`config.mk`:
```
export PLATFORM = asap7
export DESIGN_NAME = seq_array_mult
export DESIGN_NICKNAME = d
export VERILOG_FILES = /design/src/rtl/seq_array_mult.sv
export SDC_FILE = /design/constraint.sdc
export NUM_CORES = 1
export LEC_CHECK = 0
export BUFFER_PORTS_ARGS = -buffer_cell BUFx2_ASAP7_75t_R
export CAP_MARGIN = 25
export CELL_PAD_IN_SITES_DETAIL_PLACEMENT = 1
export CELL_PAD_IN_SITES_GLOBAL_PLACEMENT = 1
export CORE_MARGIN = 2
export CORE_UTILIZATION = 50
export CORNER = TC
export CTS_CLUSTER_SIZE = 8
export DETAILED_ROUTE_END_ITERATION = 8
export PLACE_DENSITY = 0.92
export SYNTH_ARGS = -nofsm -noshare
export SYNTH_HDL_FRONTEND = slang
export SYNTH_SLANG_ARGS = --single-unit
```
`constraint.sdc`:
```
# times in ps, capacitances in fF
create_clock -name clk -period 718 [get_ports clk]
set_input_delay 35.9 -clock clk [delete_from_list [all_inputs] [get_ports clk]]
set_output_delay 35.9 -clock clk [all_outputs]
set_load 0.5 [all_outputs]
```
`src/rtl/seq_array_mult.sv`:
```
// seq_array_mult: sequential shift-and-add array multiplier.
// One partial-product row is accumulated per cycle, so a product is ready
// WIDTH cycles after its operands are accepted. The input side uses a
// valid/ready handshake, as does the output side.
// Optional feature: define SEQ_ARRAY_MULT_SIGNED_EN to honour sgn, which
// selects two's-complement operands. Without it, every operation is unsigned.
module seq_array_mult #(
  parameter int WIDTH = 4
) (
  input  logic               clk,
  input  logic               rst,
  input  logic               in_valid,
  output logic               in_ready,
  input  logic [WIDTH-1:0]   a,
  input  logic [WIDTH-1:0]   b,
  input  logic               sgn,
  output logic               out_valid,
  input  logic               out_ready,
  output logic [2*WIDTH-1:0] p,
  output logic               busy
);

  localparam int PW = 2 * WIDTH;
  localparam int CW = (WIDTH > 1) ? $clog2(WIDTH) : 1;

`ifdef SEQ_ARRAY_MULT_SIGNED_EN
  localparam bit SIGNED_EN = 1'b1;
`else
  localparam bit SIGNED_EN = 1'b0;
`endif

  typedef enum logic [1:0] {
    IDLE = 2'd0,
    RUN  = 2'd1,
    DONE = 2'd2
  } state_t;

  state_t          state;
  state_t          state_nxt;
  logic            accept;
  logic            last_row;
  logic [WIDTH-1:0] a_q;
  logic [WIDTH-1:0] b_q;
  logic            sgn_q;
  logic            sgn_eff;
  logic [CW-1:0]   cnt;
  logic [PW-1:0]   acc;
  logic [PW-1:0]   a_ext;
  logic [PW-1:0]   row;
  logic [PW-1:0]   acc_nxt;

  // The signed mode is only active when the feature is built in.
  assign sgn_eff  = SIGNED_EN & sgn_q;
  assign last_row = (cnt == CW'(WIDTH - 1));

  // Partial-product row for the current cnt, and the next accumulator value.
  // In signed mode, the top multiplier bit carries negative weight, so its
  // row is subtracted.
  always_comb begin
    a_ext   = sgn_eff ? {{WIDTH{a_q[WIDTH-1]}}, a_q} : {{WIDTH{1'b0}}, a_q};
    row     = b_q[cnt] ? (a_ext << cnt) : '0;
    acc_nxt = (sgn_eff && last_row) ? (acc - row) : (acc + row);
  end

  // State register.
  always_ff @(posedge clk) begin
    if (rst) begin
      state <= IDLE;
    end else begin
      state <= state_nxt;
    end
  end

  // Next-state and handshake outputs.
  always_comb begin
    state_nxt = state;
    in_ready  = 1'b0;
    out_valid = 1'b0;
    busy      = 1'b0;
    accept    = 1'b0;
    case (state)
      IDLE: begin
        in_ready = 1'b1;
        if (in_valid) begin
          accept    = 1'b1;
          state_nxt = RUN;
        end
      end
      RUN: begin
        busy = 1'b1;
        if (last_row) begin
          state_nxt = DONE;
        end
      end
      DONE: begin
        out_valid = 1'b1;
        in_ready  = out_ready;
        if (out_ready) begin
          if (in_valid) begin
            accept    = 1'b1;
            state_nxt = RUN;
          end else begin
            state_nxt = IDLE;
          end
        end
      end
      default: begin
        state_nxt = IDLE;
      end
    endcase
  end

  // Operand capture, row accumulation and product register. Reset takes
  // priority, so an accept attempted during reset is dropped.
  always_ff @(posedge clk) begin
    if (rst) begin
      a_q   <= '0;
      b_q   <= '0;
      sgn_q <= 1'b0;
      cnt   <= '0;
      acc   <= '0;
      p     <= '0;
    end else if (accept) begin
      a_q   <= a;
      b_q   <= b;
      sgn_q <= sgn;
      cnt   <= '0;
      acc   <= '0;
    end else if (state == RUN) begin
      acc <= acc_nxt;
      cnt <= last_row ? '0 : cnt + 1'b1;
      if (last_row) begin
        p <= acc_nxt;
      end
    end
  end

endmodule

```
* Yosys cells after proc, flatten, opt, wreduce, memory -nomap -nowiden
Index checks and enable logic that the tools add are counted. W data, S select, Z words.
Storage, ports and cells: word-level logic and storage cells 36, flip-flop bits (word level) 28
Cells by class: order comparisons 1, shifts and indexed selects 1, equality and inequality tests 6, reduce and logical (&&, ||, !) cells 4, $add $sub $neg 2, bitwise logic cells 1, mux-type cells 15
Operators by type and width (number):
- $add A8 B8 Y8 | 1
- $mux W2 | 4
- $mux W8 | 1
- $shl A4 B2 Y8 | 1
- $mux W1 | 6
- $ne A2 B2 Y1 const B | 3
- $pmux W2 S3 | 1
- $reduce_and A3 Y1 | 2
- $eq A2 B2 Y1 const B | 2
- $pmux W1 S2 | 2
- $lt A2 B3 Y1 const B | 1
- $add A2 B1 Y2 const B | 1
- $bmux W1 S2 | 1
- $eq A2 B1 Y1 const B | 1
- $logic_not A2 Y1 | 1
- $reduce_or A2 Y1 | 1
- $not A1 Y1 | 1

* Logic depth before layout (Yosys ltp)
Gate-level depths: netlist (run 1).
word-level depth 5, depth in mapped cells 14

* Worst setup path after synthesis (run 1)
Ideal clock, no wire load.
path type reg-to-reg, start point reg cnt[1], end point reg p[6], arrival 400.0 ps, slack 300.8 ps, stages on the path, launching flop included 15, library setup time 17.3 ps, period minus slack after synthesis 417.2 ps, required time 700.7 ps, path buffers 1, path through DFFHQNx1 BUFx6f AND2x2 AO211x2 NAND2x1 AND3x1 FAx1 INVx1 NAND2x1 OA22x2 OA211x2 OR3x1 NAND3x1 AO21x1 AO21x2
On the way: longest elaborated chain between the ends 4
Ends and longest elaborated chain:
- from (decl) | RTL line 46 | logic [CW-1:0] cnt;
- from (signal assigned) | RTL line 131 | cnt <= last_row ? '0 : cnt + 1'b1;
- $bmux W1 S2 | RTL line 61 | row = b_q[cnt] ? (a_ext << cnt) : '0;
- $mux W1 (not written as such) | RTL line 61
- $mux W8 | RTL line 61
- $add A8 B8 Y8 | RTL line 62 | acc_nxt = (sgn_eff && last_row) ? (acc - row) : (acc + row);
- to (signal assigned) | RTL line 133 | p <= acc_nxt;
- to (decl) | RTL line 19 | output logic [2*WIDTH-1:0] p,
Several ways; a longest one is shown, not always the timed one. The select of a mux whose other input is x is not followed. A chain may end at the register's enable or synchronous reset.

* Final worst setup path (run 1)
start point reg cnt[0], end point reg acc[6]
On the way: longest elaborated chain between the ends 4
Ends and longest elaborated chain:
- $bmux W1 S2 | RTL line 61
- $mux W1 (not written as such) | RTL line 61
- $mux W8 * | RTL line 61
- $add A8 B8 Y8 * | RTL line 62
- to (signal assigned) | RTL line 130 | acc <= acc_nxt;
- to (decl) | RTL line 47 | logic [PW-1:0] acc;
Every way passes the cells marked *; elsewhere a longest branch is shown, timed or not. The select of a mux whose other input is x is not followed.

==> load_flow_metrics.sql, run 1 <==
INSERT INTO impl_metrics (metric_group, metric, value, unit) VALUES
('floorplan', 'floorplan.die.height', '11.7', 'um'),
('final_layout', 'area.growth.synth_to_final', '7.86', '%'),
('clocking', 'clkSlewWorstSetupHoldPaths', '48', 'ps'),
('placement', 'hpwlAfterDp', '465', 'um'),
('timing', 'setup_tns', '0', 'ps'),
('synth', 'yosys.cell_types.count', '42', ''),
('route', 'drc_errors', '0', ''),
('critical_path', 'ff2ff_path_depth', '13', ''),
('route', 'ant_nets', '0', ''),
('clocking', 'cts-htree-levels', '1', ''),
('placement', 'numPortBuffers', '22', ''),
('final_layout', 'n_antenna_cell', '0', ''),
('power', 'leakage', '0.0292', 'uW'),
('synth', 'synth.net_count', '245', ''),
('timing', 'final_hold_viol_count', '0', ''),
('power', 'share_of_power_burned_in_the_clock_network', '20.2', '%'),
('critical_path', 'crit_path_max_fanout', '15', ''),
('clocking', 'cts.path.max_buffers', '2', ''),
('route', 'dr.first_iter.drc_count', '76', ''),
('timing', 'clock.fmax', '1980', 'MHz'),
('status', 'run_status', 'complete, no violations', ''),
('critical_path', 'cp.arrival', '548', 'ps'),
('floorplan', 'initial_utilization', '53.2', '%'),
('clocking', 'clock_root_buffer', 'BUFx2_ASAP7_75t_R', ''),
('route', 'drt_first_pass_iters', '2', ''),
('route', 'number_of_vias_in_the_routed_layout', '2169', ''),
('job', 'drv_cap', '0', ''),
('clocking', 'cts_tree', 'done', ''),
('global_routing', 'global_route_wire_length_before_repair', '974', 'um'),
('synth', 'yosysSeqAreaShare', '27.7', '%'),
('timing', 'finalWorstSetupSlack', '213', 'ps'),
('critical_path', 'worstSetupPathType', 'reg2reg', ''),
('timing', 'report.final.slew_viol_count', '0', ''),
('critical_path', 'r2r_start', 'cnt[0]$_SDFFE_PP0P_', ''),
('timing', 'fin_worst_hold_slack', '2.73', 'ps'),
('critical_path', 'crit_start', 'cnt[0]$_SDFFE_PP0P_', ''),
('timing', 'tightestPinTransition', '160', 'ps'),
('global_routing', 'grt_pass1_vias', '2100', ''),
('clocking', 'clock_latency_reported_for_the_late_side_of_the_worst_skew_pair', '53', 'ps'),
('worst_hold_path', 'hp-class', 'in2reg', ''),
('synth', 'synth.ff_latch_count', '28', ''),
('global_routing', 'global_route_overflow', '0', ''),
('placement', 'place_worst_setup_slack', '218', 'ps'),
('critical_path', 'critPathRequiredTime', '761', 'ps'),
('final_layout', 'post_route_cells_drive_above_1_share', '42.6', '%'),
('power', 'powerDensity', '2820', 'mW/mm2'),
('clocking', 'postCtsResizedCells', '0', ''),
('placement', 'gpl.final_weighted_congestion', '0.537', ''),
('timing', 'worst_case_clock_skew', '5.31', 'ps'),
('timing', 'period_minus_slack', '505', 'ps'),
('timing', 'finalSetupViolations', '0', ''),
('power', 'power_switching_share', '30.1', '%'),
('final_layout', 'filler_cell_count', '418', ''),
('power', 'p_sw', '27.0', 'uW'),
('clocking', 'number_of_buffers_created_by_cts', '3', ''),
('synth', 'netlist_instances', '231', ''),
('global_routing', 'grt.total_usage', '5.37', '%'),
('timing', 'rsz0062_at_grt', 'no', ''),
('critical_path', 'timing.critical_path.from_type', 'flop', ''),
('synth', 'synthesis.area_per_instance', '0.128', 'um2'),
('synth', 'yosysWarnings', '1', ''),
('floorplan', 'die_w', '11.7', 'um'),
('critical_path', 'cp-end-kind', 'flop', ''),
('floorplan', 'boundaryPins', '24', ''),
('floorplan', 'floorplan.die_area', '136', 'um2'),
('power', 'combinationalPowerShare', '22.4', '%'),
('power', 'cell_internal_pwr', '62.6', 'uW'),
('floorplan', 'standard_cell_core_area', '55.5', 'um2'),
('timing', 'period_share', '70.3', '%'),
('global_routing', 'grt_max_degree', '19', ''),
('worst_hold_path', 'worstHoldStart', 'out_ready', ''),
('power', 'pwr-share-seq', '57.4', '%'),
('worst_hold_path', 'hold-path-cell-count', '3', ''),
('floorplan', 'placementRows', '27', ''),
('route', 'route.final.wire_length', '590', 'um'),
('final_layout', 'final_nets', '260', ''),
('clocking', 'clock_sinks', '28', ''),
('power', 'power.ir.vdd_worst', '0.000705', 'V'),
('route', 'drt-vias-per-instance', '7.28', ''),
('timing', 'relSlewSlack', '49.9', '%'),
('route', 'drt-wirelength-per-cell', '1.98', 'um'),
('synth', 'syn_area', '29.5', 'um2');
area by class of cell:
type / count / area [um2] / area share [%]
Clock buffer: 3 / 0.219 / 0.687
Tap cell: 54 / 1.57 / 4.95
Inverter: 22 / 1.01 / 3.16
Timing Repair Buffer: 23 / 1.68 / 5.27
Multi-Input combinational cell: 168 / 19.2 / 60.3
Sequential cell: 28 / 8.16 / 25.7
state kept, by name, indices dropped and copies added, names as in the netlist:
signal  count
state       2
acc         8
p           8
a_q         4
b_q         4
cnt         2
layout by cell type (no fill, tap or decap), types with 2 or more instances in the layout:
cell / instances
OA21x2_ASAP7_75t_R: 5
AO22x1_ASAP7_75t_R: 2
AOI21x1_ASAP7_75t_R: 2
DFFHQNx1_ASAP7_75t_R: 28
OR3x1_ASAP7_75t_R: 11
NAND2x1_ASAP7_75t_R: 20
OA211x2_ASAP7_75t_R: 19
OR5x1_ASAP7_75t_R: 2
AO211x2_ASAP7_75t_R: 8
AND2x2_ASAP7_75t_R: 13
AND4x1_ASAP7_75t_R: 3
OA22x2_ASAP7_75t_R: 3
XNOR2x2_ASAP7_75t_R: 9
OR2x2_ASAP7_75t_R: 5
AND3x1_ASAP7_75t_R: 6
AO221x1_ASAP7_75t_R: 2
NOR2x1_ASAP7_75t_R: 10
AOI211x1_ASAP7_75t_R: 2
INVx1_ASAP7_75t_R: 20
BUFx2_ASAP7_75t_R: 26
AND3x2_ASAP7_75t_R: 2
AO21x1_ASAP7_75t_R: 21
AO21x2_ASAP7_75t_R: 4
AO32x1_ASAP7_75t_R: 2
NAND3x1_ASAP7_75t_R: 2
AND2x4_ASAP7_75t_R: 4
cells in the mapped netlist (all sizes together):
library cell	instances	area share [%]
AO221	2	0.99
AND3	8	2.5
AND4	3	1.0
AND5	1	0.40
DFFHQN	28	28
OR3	11	3.3
OR2	5	1.5
OA22	3	1.5
NAND3	2	1.1
AOI22	1	0.49
OA21	5	1.7
AO31	1	0.79
AO21	25	7.6
OA33	1	0.49
AOI211	2	1.2
NOR2	10	3.0
OR5	2	0.79
AO211	8	6.3
AO22	2	0.89
XOR2	1	0.59
AOI21	2	0.79
NAND2	20	5.9
OA31	1	0.74
XNOR2	10	5.5
BUF	13	3.9
OAI21	1	0.40
OA211	19	7.5
INV	22	3.4
FA	1	0.69
OR4	1	0.35
MAJ	1	0.44
AO32	2	0.79
AND2	17	5.8
per-stage QoR:
stage / instance area [um2] / instances / total power, uW / utilization, %
2_1_floorplan: 29.5 / 231 / 70.9 / -
3_3_place_gp: 31.5 / 294 / 73.1 / 56.8
3_5_place_dp: 31.5 / 294 / 73.4 / 56.8
4_1_cts: 31.8 / 298 / 89.7 / 57.3
5_1_grt: 31.8 / 298 / 91.4 / 57.3
6_report: 31.8 / 298 / 89.6 / 57.3
routing by layer:
metal	vias to the layer above	track usage, %	wire [um]
M1	842	-	-
M7	-	0	0
M3	83	12.3	319
M4	18	2.23	47
M5	0	0.724	7
M2	1226	10.4	217
M6	0	0	0
worst max-delay path: stages, from the launching register on:
cell and delay, ps:
DFFHQNx1_ASAP7_75t_R 112, INVx2_ASAP7_75t_R 49, AO211x2_ASAP7_75t_R 41, NAND2x1_ASAP7_75t_R 18, AND3x1_ASAP7_75t_R 31, FAx1_ASAP7_75t_R 38
INVx1_ASAP7_75t_R 29, NAND2x1_ASAP7_75t_R 11, OA22x2_ASAP7_75t_R 28, OA211x2_ASAP7_75t_R 33, OR3x1_ASAP7_75t_R 37, NAND3x1_ASAP7_75t_R 15
AO21x1_ASAP7_75t_R 24, AO21x2_ASAP7_75t_R 23
power groups by stage:
stage          combinational, uW  clock [uW]  sequential (uW)
2_1_floorplan               18.7           0             52.2
3_3_place_gp                19.6           0             53.5
3_5_place_dp                19.9           0             53.5
4_1_cts                     20.0        18.2             51.4
5_1_grt                     21.0        18.8             51.7
6_report                    20.1        18.1             51.5
cells by family (layout without fill, tap and decap cells):
family,Yosys count,count (layout),synth area share [%]
AO/OA/AOI/OAI,75,75,32.2
XOR/XNOR,11,11,6.08
adder cells (fa/ha/maj),2,2,1.14
buffers and inverters,35,48,7.31
flip-flops,28,28,27.7
AND/OR/NAND/NOR,80,80,25.6
what timing repair did:
action	CTS	global route
setup buffers	0	0
endpoints found under the hold margin	2	0
endpoints found under the setup margin	0	0
hold buffers	1	0
worst paths after layout:
check,end,slack (ps)
setup / recovery,acc[6]$_SDFFE_PP0P_,213
hold / removal,state[1]$_SDFFE_PP0P_,3
setup reg to reg,acc[6]$_SDFFE_PP0P_,213
hold reg to reg,p[5]$_SDFFE_PP0P_,66
Power figures use the tool's default switching activity.
==> run 2: changes to the inputs <==
Settings changed: ABC_AREA set to 1, CORE_UTILIZATION 50 to 46, PLACE_DENSITY 0.92 to 0.87.
Clock period 718 ps to 511 ps, I/O delays scaled along.
==> load_flow_metrics.sql, run 2 <==
INSERT INTO impl_metrics (metric_group, metric, value, unit) VALUES
('final_layout', 'layout_top_registers', 'acc x8, p x8', ''),
('final_layout', 'area_occupied_by_multi_input_gates', '18.0', 'um2'),
('critical_path', 'crit_path_max_fanout', '12', ''),
('route', 'drt_first_pass_iters', '3', ''),
('final_layout', 'area.growth.synth_to_final', '11.5', '%'),
('power', 'pwr-share-seq', '52.2', '%'),
('power', 'combinationalPowerShare', '26.4', '%'),
('synth', 'synthesis.area_per_instance', '0.123', 'um2'),
('synth', 'synth.ff_latch_count', '28', ''),
('placement', 'place_worst_setup_slack', '101', 'ps'),
('job', 'drv_cap', '0', ''),
('power', 'power.ir.vdd_worst', '0.00103', 'V'),
('final_layout', 'register_area', '8.16', 'um2'),
('synth', 'synth_top_cells_by_area', 'DFFHQNx1_ASAP7_75t_R (28%), AOI21x1_ASAP7_75t_R (10%), OAI21x1_ASAP7_75t_R (8.4%)', ''),
('final_layout', 'n_antenna_cell', '0', ''),
('timing', 'rsz0062_at_grt', 'no', ''),
('critical_path', 'crit_start', 'cnt[1]$_SDFFE_PP0P_', ''),
('final_layout', 'fin_area', '32.5', 'um2'),
('final_layout', 'final_cell_count_no_fill', '323', ''),
('route', 'detail_route.wirelength.m2', '221', 'um'),
('timing', 'setup_tns', '0', 'ps'),
('floorplan', 'standard_cell_core_area', '59.6', 'um2'),
('power', 'share_of_power_burned_in_the_clock_network', '21.4', '%'),
('synth', 'yosysWarnings', '1', ''),
('power', 'leakage', '0.0280', 'uW'),
('route', 'number_of_vias_in_the_routed_layout', '1982', ''),
('synth', 'syn_area', '29.1', 'um2'),
('critical_path', 'worstSetupPathType', 'reg2reg', ''),
('synth', 'most_used_flip_flop_cell_after_synthesis', 'DFFHQNx1_ASAP7_75t_R', ''),
('synth', 'netlist_instances', '237', ''),
('worst_hold_path', 'worstHoldStart', 'a[0]', ''),
('route', 'ant_nets', '0', ''),
('placement', 'instance_area_after_placement', '31.6', 'um2'),
('critical_path', 'cp.arrival', '458', 'ps'),
('synth', 'synthDominantAreaCellType', 'DFFHQNx1_ASAP7_75t_R', ''),
('floorplan', 'floorplan.die_area', '143', 'um2'),
('route', 'routed-wl-m4', '29', 'um'),
('clocking', 'cts.path.max_buffers', '2', ''),
('synth', 'synthMostInstantiatedCell', 'INVx1_ASAP7_75t_R', ''),
('final_layout', 'mostFrequentLayoutCells', 'INVx1_ASAP7_75t_R (36), BUFx2_ASAP7_75t_R (33), DFFHQNx1_ASAP7_75t_R (28)', ''),
('route', 'drt-vias-per-instance', '6.14', ''),
('power', 'cell_internal_pwr', '92.7', 'uW'),
('synth', 'synth-compound-area-share', '30.1', '%'),
('critical_path', 'setup.reg_to_reg.worst_slack', '91', 'ps'),
('clocking', 'post-cts-setup-buffer-count', '0', ''),
('final_layout', 'most_common_cell_after_layout_fill_and_taps_aside', 'INVx1_ASAP7_75t_R', ''),
('global_routing', 'global_route_wire_length_before_repair', '896', 'um'),
('timing', 'final_hold_viol_count', '0', ''),
('final_layout', 'filler_cell_count', '450', ''),
('power', 'power_switching_share', '32.7', '%'),
('final_layout', 'final_nets', '282', ''),
('synth', 'yosysSeqAreaShare', '28.0', '%'),
('clocking', 'clkSlewWorstSetupHoldPaths', '48', 'ps'),
('timing', 'period_share', '82.2', '%'),
('timing', 'period_minus_slack', '420', 'ps'),
('clocking', 'cts-htree-levels', '1', ''),
('clocking', 'postCtsResizedCells', '0', ''),
('timing', 'finalWorstSetupSlack', '91.0', 'ps'),
('global_routing', 'global_route_overflow', '0', ''),
('power', 'powerDensity', '4240', 'mW/mm2'),
('synth', 'synth-xor-area-share', '5.06', '%'),
('global_routing', 'grt.total_usage', '4.85', '%'),
('clocking', 'cts_tree', 'done', ''),
('floorplan', 'initial_utilization', '48.9', '%'),
('global_routing', 'grt_pass1_vias', '1991', ''),
('power', 'p_sw', '45.1', 'uW'),
('clocking', 'clock_sinks', '28', ''),
('critical_path', 'ff2ff_path_depth', '10', ''),
('worst_hold_path', 'hold-path-cell-count', '3', ''),
('clocking', 'number_of_buffers_created_by_cts', '3', ''),
('status', 'run_status', 'complete, no violations', ''),
('timing', 'tightestPinTransition', '139', 'ps'),
('critical_path', 'reg2reg_to', 'p[4]$_SDFFE_PP0P_', ''),
('clocking', 'clock_root_buffer', 'BUFx2_ASAP7_75t_R', ''),
('critical_path', 'cp-end-kind', 'flop', ''),
('timing', 'finalSetupViolations', '0', ''),
('final_layout', 'final_util', '54.5', '%'),
('synth', 'synth.net_count', '251', ''),
('floorplan', 'die_w', '12.0', 'um'),
('placement', 'hpwlAfterDp', '442', 'um'),
('worst_hold_path', 'hp-class', 'in2reg', ''),
('floorplan', 'boundaryPins', '24', ''),
('critical_path', 'critPathRequiredTime', '549', 'ps'),
('critical_path', 'timing.critical_path.from_type', 'flop', ''),
('placement', 'placed_cells', '311', ''),
('worst_hold_path', 'hold_path_end', 'a_q[0]$_SDFFE_PP0P_', ''),
('synth', 'synth.cells.most_frequent', 'INVx1_ASAP7_75t_R (36), DFFHQNx1_ASAP7_75t_R (28), AOI21x1_ASAP7_75t_R (25), NAND2x1_ASAP7_75t_R (21), OAI21x1_ASAP7_75t_R (21)', ''),
('timing', 'worst_case_clock_skew', '6.30', 'ps'),
('route', 'drt-wirelength-per-cell', '1.68', 'um'),
('route', 'routed_length_on_m3', '267', 'um'),
('timing', 'relSlewSlack', '56.6', '%'),
('synth', 'post_synth_fa_ha_maj_area_fraction', '0.701', '%'),
('route', 'drc_errors', '0', ''),
('clocking', 'clock_latency_reported_for_the_late_side_of_the_worst_skew_pair', '54', 'ps'),
('timing', 'report.final.slew_viol_count', '0', ''),
('placement', 'numPortBuffers', '22', ''),
('synth', 'synth_top_area_share', '28.0', '%'),
('synth', 'largest_family_of_logic_cells_by_synthesized_area', 'compound AO/OA/AOI/OAI gates', ''),
('floorplan', 'floorplan.die.height', '12.0', 'um'),
('route', 'dr.first_iter.drc_count', '29', ''),
('timing', 'clock.fmax', '2380', 'MHz'),
('critical_path', 'r2r_start', 'cnt[1]$_SDFFE_PP0P_', ''),
('synth', 'yosys.cell_types.count', '27', ''),
('placement', 'gpl.final_weighted_congestion', '0.539', ''),
('global_routing', 'grt_max_degree', '16', ''),
('final_layout', 'post_route_cells_drive_above_1_share', '29.6', '%'),
('floorplan', 'placementRows', '28', ''),
('synth', 'post_synth_and_or_nand_nor_area_fraction', '25.9', '%'),
('route', 'route.final.wire_length', '544', 'um'),
('synth', 'ys_async_sr_fraction', '0', '%');
[run 2: cell types whose count changed after synthesis, moves of 7 or more]
cell	change
OA21x2_ASAP7_75t_R	+11
AO211x2_ASAP7_75t_R	-8
OR3x1_ASAP7_75t_R	-10
BUFx2_ASAP7_75t_R	-8
XNOR2x2_ASAP7_75t_R	-9
AND2x2_ASAP7_75t_R	-8
NOR2x1_ASAP7_75t_R	+8
XOR2x2_ASAP7_75t_R	+7
OAI21x1_ASAP7_75t_R	+20
AOI21x1_ASAP7_75t_R	+23
INVx1_ASAP7_75t_R	+16
OA211x2_ASAP7_75t_R	-18
[run 2: repair_timing]
| action | CTS | global route |
|---|---|---|
| hold buffers | 8 | 0 |
| endpoints found under the setup margin | 0 | 0 |
| endpoints found under the hold margin | 8 | 0 |
[run 2: cells by family (layout without fill, tap and decap cells)]
family / after synthesis / count (layout)
simple gates: 70 / 70
buf+inv: 47 / 77
xor+xnor: 9 / 9
flops: 28 / 28
fa+ha+maj: 1 / 1
compound gates: 82 / 82
[run 2: power by group through the flow]
stage                     Combinational, uW  Clock, uW  Sequential [uW]
after floorplan                        32.9          0             74.0
after global placement                 35.2          0             74.9
after detailed placement               35.5          0             75.0
after CTS                              36.6       29.9             72.0
after global routing                   38.2       31.5             72.3
final                                  36.4       29.4             72.0
[run 2: area by class of cell]
type,count,share of cell area [%]
Tap cell,56,5.03
Sequential cell,28,25.1
Clock buffer,4,1.03
Multi-Input combinational cell,162,55.4
Inverter,41,6.15
Timing Repair Buffer,32,7.27
[run 2: per-stage QoR]
stage / total power, uW / hold slack, ps
after global routing: 142 / 0.382
final: 138 / 3.13
after CTS: 139 / 0.812
after detailed placement: 110 / 53.1
after floorplan: 107 / 36.4
after global placement: 110 / 53.0
[run 2: worst max-delay path by stage]
stage | cells past startpoint | endpoint | slack, ps
2_1_floorplan | 13 | acc[4]$_SDFFE_PP0P_ | 156
3_3_place_gp | 10 | acc[4]$_SDFFE_PP0P_ | 103
3_5_place_dp | 10 | acc[4]$_SDFFE_PP0P_ | 101
4_1_cts | 10 | p[4]$_SDFFE_PP0P_ | 89
5_1_grt | 10 | p[4]$_SDFFE_PP0P_ | 75
6_report | 10 | p[4]$_SDFFE_PP0P_ | 91
[run 2: per-layer routing]
layer / vias up / global-route usage, % / share of wire (%)
M7: - / 0 / 0
M6: 0 / 0 / 0
M5: 0 / 1.97 / 4.6
M4: 20 / 1.49 / 5.3
M3: 48 / 9.77 / 49
M2: 1096 / 10.3 / 41
M1: 818 / - / -
[run 2: critical path, cell delays in order (launching register included)]
cell                  delay (ps)
DFFHQNx1_ASAP7_75t_R         119
AOI21x1_ASAP7_75t_R           42
NOR2x2_ASAP7_75t_R            35
NOR2x1_ASAP7_75t_R            25
NAND2x1_ASAP7_75t_R           21
INVx1_ASAP7_75t_R             17
FAx1_ASAP7_75t_R              40
INVx1_ASAP7_75t_R             30
AO21x1_ASAP7_75t_R            31
XNOR2x1_ASAP7_75t_R           27
AOI21x1_ASAP7_75t_R           14
